--- config.mk ---
export PLATFORM = ihp-sg13g2
export DESIGN_NAME = ovl_fire_collector_flat
export DESIGN_NICKNAME = d
export VERILOG_FILES = /design/src/rtl/ovl_fire_pkg.sv /design/src/rtl/ovl_fire_collector_if.sv /design/src/rtl/ovl_fire_fifo.sv /design/src/rtl/ovl_fire_collector.sv /design/src/flat_wrapper.sv
export SDC_FILE = /design/constraint.sdc
export NUM_CORES = 1
export LEC_CHECK = 0
export BUFFER_PORTS_ARGS = -buffer_cell sg13g2_buf_2
export CORE_MARGIN = 24
export CORE_UTILIZATION = 64
export CTS_BUF_LIST = sg13g2_buf_8
export CTS_CLUSTER_SIZE = 5
export DETAILED_ROUTE_END_ITERATION = 10
export HOLD_SLACK_MARGIN = 0.03
export PLACE_DENSITY = 0.87
export SLEW_MARGIN = 20
export SYNTH_ARGS = -nofsm -noshare
export SYNTH_HDL_FRONTEND = slang
export SYNTH_SLANG_ARGS = --single-unit
--- constraint.sdc ---
create_clock -name clock -period 3 [get_ports clock]
set_clock_uncertainty 0.1 [all_clocks]
set_input_delay 0.45 -clock clock [delete_from_list [all_inputs] [get_ports clock]]
set_output_delay 0.45 -clock clock [all_outputs]
set_load 0.01 [all_outputs]
--- src/rtl/ovl_fire_pkg.sv ---
// ovl_fire_pkg
//   Shared types and helpers for the OVL fire collector.
//   - evt_t          : {mask, ts} event record at the default sizes
//   - lowest_set_idx : index of the lowest set bit of a 16-bit vector
//   - ptr_w / PTR_W  : FIFO pointer width (address bits + 1 wrap bit)
package ovl_fire_pkg;

  localparam int DEF_NUM_CHK = 4;
  localparam int DEF_TS_W    = 16;
  localparam int DEF_DEPTH   = 4;

  // One extra pointer bit distinguishes full from empty when the
  // address bits match.
  localparam int PTR_W = $clog2(DEF_DEPTH) + 1;

  typedef struct packed {
    logic [DEF_NUM_CHK-1:0] mask;
    logic [DEF_TS_W-1:0]    ts;
  } evt_t;

  function automatic int ptr_w(int depth);
    return $clog2(depth) + 1;
  endfunction

  // Scan from the top down so the last hit is the lowest index.
  function automatic logic [3:0] lowest_set_idx(logic [15:0] v);
    logic [3:0] idx;
    idx = '0;
    for (int i = 15; i >= 0; i--) begin
      if (v[i]) idx = 4'(i);
    end
    return idx;
  endfunction

endpackage

--- src/rtl/ovl_fire_collector_if.sv ---
// ovl_fire_collector_if
//   Event stream from the collector FIFO to its consumer.
//   evt_valid/evt_mask/evt_ts : head of FIFO (master drives)
//   evt_ready                 : consumer accepts head (slave drives)
interface ovl_fire_collector_if #(
  parameter int NUM_CHK = 4,
  parameter int TS_W    = 16
);
  logic               evt_valid;
  logic               evt_ready;
  logic [NUM_CHK-1:0] evt_mask;
  logic [TS_W-1:0]    evt_ts;

  modport master (output evt_valid, evt_mask, evt_ts, input evt_ready);
  modport slave  (input evt_valid, evt_mask, evt_ts, output evt_ready);
endinterface

--- src/rtl/ovl_fire_fifo.sv ---
// ovl_fire_fifo
//   Synchronous DEPTH-entry FIFO, registered output path (no fall-through).
//   clock, reset (sync, active low), flush (empties, priority over push/pop)
//   push/din : write when asserted; caller must not push when full unless
//              it also pops in the same cycle
//   pop      : advance head; dout is the current head, full/empty flags
module ovl_fire_fifo
  import ovl_fire_pkg::*;
#(
  parameter int DW    = 20,
  parameter int DEPTH = 4
) (
  input  logic          clock,
  input  logic          reset,
  input  logic          flush,
  input  logic          push,
  input  logic          pop,
  input  logic [DW-1:0] din,
  output logic [DW-1:0] dout,
  output logic          full,
  output logic          empty
);

  localparam int PW = ptr_w(DEPTH);
  localparam int AW = PW - 1;

  logic [PW-1:0]             wr_q, wr_d, rd_q, rd_d;
  logic [DEPTH-1:0][DW-1:0]  mem_q, mem_d;

  assign empty = (wr_q == rd_q);
  assign full  = (wr_q[PW-1] != rd_q[PW-1]) && (wr_q[AW-1:0] == rd_q[AW-1:0]);
  assign dout  = mem_q[rd_q[AW-1:0]];

  // Push while full is legal only with a pop: the written slot is the
  // head being read out this same cycle.
  always_comb begin
    wr_d  = wr_q;
    rd_d  = rd_q;
    mem_d = mem_q;
    if (flush) begin
      wr_d = '0;
      rd_d = '0;
    end else begin
      if (push) begin
        mem_d[wr_q[AW-1:0]] = din;
        wr_d = wr_q + PW'(1);
      end
      if (pop) rd_d = rd_q + PW'(1);
    end
  end

  always_ff @(posedge clock) begin
    if (!reset) begin
      wr_q <= '0;
      rd_q <= '0;
    end else begin
      wr_q <= wr_d;
      rd_q <= rd_d;
    end
  end

  // Storage needs no reset: nothing is visible until a push lands.
  always_ff @(posedge clock) mem_q <= mem_d;

endmodule

--- src/rtl/ovl_fire_collector.sv ---
// ovl_fire_collector
//   Collects OVL assertion-fire bits: saturating per-checker counts,
//   first-failure latch, free-running timestamp and a timestamped event
//   FIFO drained over a valid/ready interface.
//   clock, reset (sync, active low), enable, clear, fire_in[NUM_CHK]
//   evt (master)  : evt_valid/evt_mask/evt_ts out, evt_ready in
//   fail_cnt      : packed counts, checker i at [i*CNT_W +: CNT_W]
//   first_valid/first_id/first_ts, overflow (sticky), any_fail
//   Optional: OVL_FIRE_COLLECTOR_DISPLAY_EN prints event/first-fail lines.
module ovl_fire_collector
  import ovl_fire_pkg::*;
#(
  parameter int NUM_CHK = 4,
  parameter int CNT_W   = 8,
  parameter int TS_W    = 16,
  parameter int DEPTH   = 4,
  localparam int FID_W  = (NUM_CHK > 1) ? $clog2(NUM_CHK) : 1
) (
  input  logic                     clock,
  input  logic                     reset,
  input  logic                     enable,
  input  logic                     clear,
  input  logic [NUM_CHK-1:0]       fire_in,
  ovl_fire_collector_if.master     evt,
  output logic [NUM_CHK*CNT_W-1:0] fail_cnt,
  output logic                     first_valid,
  output logic [FID_W-1:0]         first_id,
  output logic [TS_W-1:0]          first_ts,
  output logic                     overflow,
  output logic                     any_fail
);

  localparam int DW = NUM_CHK + TS_W;

  logic [TS_W-1:0]                ts_q, ts_d;
  logic [NUM_CHK-1:0][CNT_W-1:0]  cnt_q, cnt_d;
  logic                           first_valid_q, first_valid_d;
  logic [FID_W-1:0]               first_id_q, first_id_d;
  logic [TS_W-1:0]                first_ts_q, first_ts_d;
  logic                           overflow_q, overflow_d;
  logic                           any_fail_q, any_fail_d;

  logic            evt_hit, push, pop, full, empty;
  logic [DW-1:0]   head;
  logic [15:0]     fire_ext;

  assign evt_hit = enable && (|fire_in);
  assign pop     = !empty && evt.evt_ready;
  // Full + pop frees the head slot this cycle, so the push still fits.
  assign push    = evt_hit && !clear && (!full || pop);

  always_comb begin
    fire_ext = '0;
    fire_ext[NUM_CHK-1:0] = fire_in;
  end

  always_comb begin
    ts_d          = ts_q + TS_W'(1);
    cnt_d         = cnt_q;
    first_valid_d = first_valid_q;
    first_id_d    = first_id_q;
    first_ts_d    = first_ts_q;
    overflow_d    = overflow_q;
    any_fail_d    = 1'b0;
    if (clear) begin
      cnt_d         = '0;
      first_valid_d = 1'b0;
      first_id_d    = '0;
      first_ts_d    = '0;
      overflow_d    = 1'b0;
    end else if (evt_hit) begin
      for (int i = 0; i < NUM_CHK; i++) begin
        if (fire_in[i] && (cnt_q[i] != {CNT_W{1'b1}}))
          cnt_d[i] = cnt_q[i] + CNT_W'(1);
      end
      if (!first_valid_q) begin
        first_valid_d = 1'b1;
        first_id_d    = FID_W'(lowest_set_idx(fire_ext));
        first_ts_d    = ts_q;
      end
      if (full && !pop) overflow_d = 1'b1;
    end
    // Taken from next-state so any_fail moves with the counts.
    for (int i = 0; i < NUM_CHK; i++) begin
      if (cnt_d[i] != '0) any_fail_d = 1'b1;
    end
  end

  always_ff @(posedge clock) begin
    if (!reset) begin
      ts_q          <= '0;
      cnt_q         <= '0;
      first_valid_q <= 1'b0;
      first_id_q    <= '0;
      first_ts_q    <= '0;
      overflow_q    <= 1'b0;
      any_fail_q    <= 1'b0;
    end else begin
      ts_q          <= ts_d;
      cnt_q         <= cnt_d;
      first_valid_q <= first_valid_d;
      first_id_q    <= first_id_d;
      first_ts_q    <= first_ts_d;
      overflow_q    <= overflow_d;
      any_fail_q    <= any_fail_d;
    end
  end

  ovl_fire_fifo #(.DW(DW), .DEPTH(DEPTH)) u_fifo (
    .clock (clock),
    .reset (reset),
    .flush (clear),
    .push  (push),
    .pop   (pop),
    .din   ({fire_in, ts_q}),
    .dout  (head),
    .full  (full),
    .empty (empty)
  );

  // Head fields are forced to zero while empty so stale storage never shows.
  assign evt.evt_valid = !empty;
  assign evt.evt_mask  = empty ? '0 : head[DW-1:TS_W];
  assign evt.evt_ts    = empty ? '0 : head[TS_W-1:0];

  assign fail_cnt    = cnt_q;
  assign first_valid = first_valid_q;
  assign first_id    = first_id_q;
  assign first_ts    = first_ts_q;
  assign overflow    = overflow_q;
  assign any_fail    = any_fail_q;

`ifdef OVL_FIRE_COLLECTOR_DISPLAY_EN
  always_ff @(posedge clock) begin
    if (reset && !clear && evt_hit) begin
      $display("OVL_FIRE t=%0d mask=%h %s", ts_q, fire_in,
               push ? "ACCEPTED" : "DROPPED");
      if (!first_valid_q) $display("OVL_FIRE FIRST id=%0d", first_id_d);
    end
  end
`else
`endif

endmodule

--- src/flat_wrapper.sv ---
// flat-port wrapper written by rule: the top's interface ports become plain ports
module ovl_fire_collector_flat import ovl_fire_pkg::*;
#(
  parameter int NUM_CHK = 4,
  parameter int CNT_W   = 8,
  parameter int TS_W    = 16,
  parameter int DEPTH   = 4,
  localparam int FID_W  = (NUM_CHK > 1) ? $clog2(NUM_CHK) : 1
)
  (clock, reset, enable, clear, fire_in, fail_cnt, first_valid, first_id, first_ts, overflow, any_fail, evt_evt_valid, evt_evt_mask, evt_evt_ts, evt_evt_ready);
  ovl_fire_collector_if #(.NUM_CHK(NUM_CHK), .TS_W(TS_W)) evt_i ();
  input  logic clock;
  input  logic reset;
  input  logic enable;
  input  logic clear;
  input  logic [NUM_CHK-1:0] fire_in;
  output logic [NUM_CHK*CNT_W-1:0] fail_cnt;
  output logic first_valid;
  output logic [FID_W-1:0] first_id;
  output logic [TS_W-1:0] first_ts;
  output logic overflow;
  output logic any_fail;
  output wire logic [$bits(evt_i.evt_valid)-1:0] evt_evt_valid;
  output wire logic [$bits(evt_i.evt_mask)-1:0] evt_evt_mask;
  output wire logic [$bits(evt_i.evt_ts)-1:0] evt_evt_ts;
  input wire logic [$bits(evt_i.evt_ready)-1:0] evt_evt_ready;
  assign evt_evt_valid = evt_i.evt_valid;
  assign evt_evt_mask = evt_i.evt_mask;
  assign evt_evt_ts = evt_i.evt_ts;
  assign evt_i.evt_ready = evt_evt_ready;
  ovl_fire_collector #(.NUM_CHK(NUM_CHK), .CNT_W(CNT_W), .TS_W(TS_W), .DEPTH(DEPTH)) u_core (.clock(clock), .reset(reset), .enable(enable), .clear(clear), .fire_in(fire_in), .evt(evt_i), .fail_cnt(fail_cnt), .first_valid(first_valid), .first_id(first_id), .first_ts(first_ts), .overflow(overflow), .any_fail(any_fail));
endmodule
==> impl_metrics.yaml <==
floorplanning:
  die_area_um2: 37700
  num_rows: 38
  num_tap_cells: 0
  core-area_um2: 21000
  die_w_um: 194
  pin_count: 83
  initial_core_util: 0.652
  die_h_um: 194
timing:
  max_freq_ghz: 0.468
  drv_fanout: 1
  drv_slew: 0
  slew_headroom: 0.833
  whs_ns: 0.183
  fin_crit_sh: 0.713
  fin_ws_ns: 0.861
  worst_pin_slew_ns: 0.418
  setup_viol: 0
  setup_tns_ns: 0
  rsz0062_at_grt: "no"
  hold_viol_final: 0
  min_period_ns: 2.14
logic_synthesis:
  synth_common_cells: "dfrbpq_1, mux2_1, nand2_1"
  synth-seq-cells: 155
  synth.area.top_cells: "dfrbpq_1, mux2_1, mux4_1, and2_1, nand2_1"
  synth_area_leader_cell: "dfrbpq_1"
  synth_top_cell_area_share: 0.555
  ys_seq_area_frac: 0.555
  synth_flop_cell: "dfrbpq_1"
  synth.distinct_cells: 30
  netlist_instances: 655
  synth.avg_cell_area_um2: 20.9
  yosysMostFrequentCell: "dfrbpq_1"
  yosys_warnings: 1
  synth_area_um2: 13700
grt:
  grt_overflow: 0
  grt_usage: 0.0908
  grt_pass1_wl_mm: 38.9
  antenna_found_initial: 0
  grt_max_degree: 17
  grt_pass1_vias: 5584
cells_and_area:
  nets: 931
  fin_cells: 925
  fillers: 789
  final_layout_size_suffix_gt1_frac: 0.148
  antenna_cells: 0
  areaGrowthSynthToFinish_pct: 19.3
  final_cell_area_um2: 16300
  utilization: 0.778
placement:
  port-buffer-count: 82
  dp_hpwl_mm: 18.6
  globalplace.congestion: 0.521
  post-place-ws_ns: 0.923
  dp_cells: 871
  dpl-instance-area_um2: 15100
clocking:
  cts-root-buf: "buf_8"
  cts_tree: "done"
  clk_path_buf_depth: 3
  clock_latency_ns: 0.30
  clkTransAtPathRegs_ns: 0.03
  cts_hold_buffers: 0
  clkSinkCount: 155
  cts.repair.resized: 0
  cts_inserted_buffers: 49
  htreeDepth: 5
  cts_setup_buffers: 0
power:
  p_leak_nw: 405
  peakVddDrop_v: 0.00336
  powerDensity_nw_per_um2: 298
  total_power_mw: 4.86
routing:
  ant_nets: 0
  drt_iter0_markers: 355
  wl_per_cell_um: 27.0
  wl_mm: 25.0
  first_pass_iters: 5
  drc: 0
  via_per_inst: 5.82
  vias: 5386
worst_setup_path:
  worst_ep_required_time_ns: 2.45
  arrival_ns: 1.59
  worst_setup_path_start_kind: "flip-flop"
  crit_fanout: 6
  path_class: "reg -> out"
  cp-end-kind: "output port"
job:
  max-cap-violations: 0
run_status:
  status: "finished, violations left"
  violations: "fanout limit"
min_path:
  hold_path_class: "reg -> reg"
==> cells in the final DEF (no fill, tap or decap), drive strengths merged, types with 20 or more instances in the layout <==
master,instances
buf,175
a21oi,37
mux2,81
nor2,37
dfrbpq,155
nand3,20
tiehi,155
and2,46
mux4,20
nand2,56
==> worst max-delay path, cell delays in order (launching register included) <==
cell      delay (ns)
dfrbpq_1        0.28
buf_1           0.27
buf_1           0.26
mux4_1          0.30
and2_1          0.09
buf_2           0.08
==> layer usage <==
layer | global-route usage | up-vias | wire length, um
Metal5 | 0 | - | 9
Metal4 | 0 | 2 | 730
Metal3 | 0.134 | 142 | 10300
Metal2 | 0.242 | 2466 | 13900
Metal1 | - | 2776 | -
==> sequential cells by signal, indices dropped and copies added, names as in the netlist <==
name / count
u_core.first_ts: 16
u_core.ts_q: 16
u_core.any_fail: 1
u_core.fail_cnt: 32
u_core.first_valid: 1
u_core.first_id: 2
u_core.overflow: 1
u_core.u_fifo.mem_q: 80
u_core.u_fifo.rd_q: 3
u_core.u_fifo.wr_q: 3
==> kinds of logic (layout without fill, tap and decap cells) <==
logic type                after synthesis  in the layout  share of synthesized area
AOI/OAI and AO/OA                      58             58                     0.0395
xor gates and xnor gates               29             29                     0.0308
buffers and inverters                  74            190                     0.0573
DFF                                   155            155                      0.555
muxes                                 101            101                      0.164
other                                   1            155                   0.000531
and+or+nand+nor                       237            237                      0.153
==> layout make-up <==
| class | count | area [um^2] | share of cell area |
|---|---|---|---|
| Multi-Input combinational cell | 425 | 5290 | 0.324 |
| Timing Repair Buffer | 126 | 1060 | 0.0652 |
| Sequential cell | 155 | 7590 | 0.466 |
| Clock buffer | 49 | 1160 | 0.0709 |
| Clock inverter | 5 | 27.2 | 0.00167 |
| Inverter | 10 | 54.4 | 0.00334 |
| Tie cell | 155 | 1120 | 0.0690 |
==> final timing paths <==
kind	startpoint	end	slack [ns]	cells past startpoint
setup / recovery	u_core.u_fifo.rd_q[0]	evt_evt_ts[2]	0.86	5
hold / removal	u_core.u_fifo.mem_q[58]	u_core.u_fifo.mem_q[58]	0.18	2
hold reg to reg	u_core.u_fifo.mem_q[58]	u_core.u_fifo.mem_q[58]	0.18	2
setup reg to reg	u_core.u_fifo.rd_q[0]	u_core.u_fifo.mem_q[72]	1.15	6
==> power by group <==
part	internal [mW]	total [mW]	switching, mW
sequential	2.86	2.88	0.0195
clock	1.20	1.82	0.624
combinational	0.0659	0.155	0.0889
total	4.12	4.86	0.732
No activity file was read; power rests on OpenSTA's default activity.
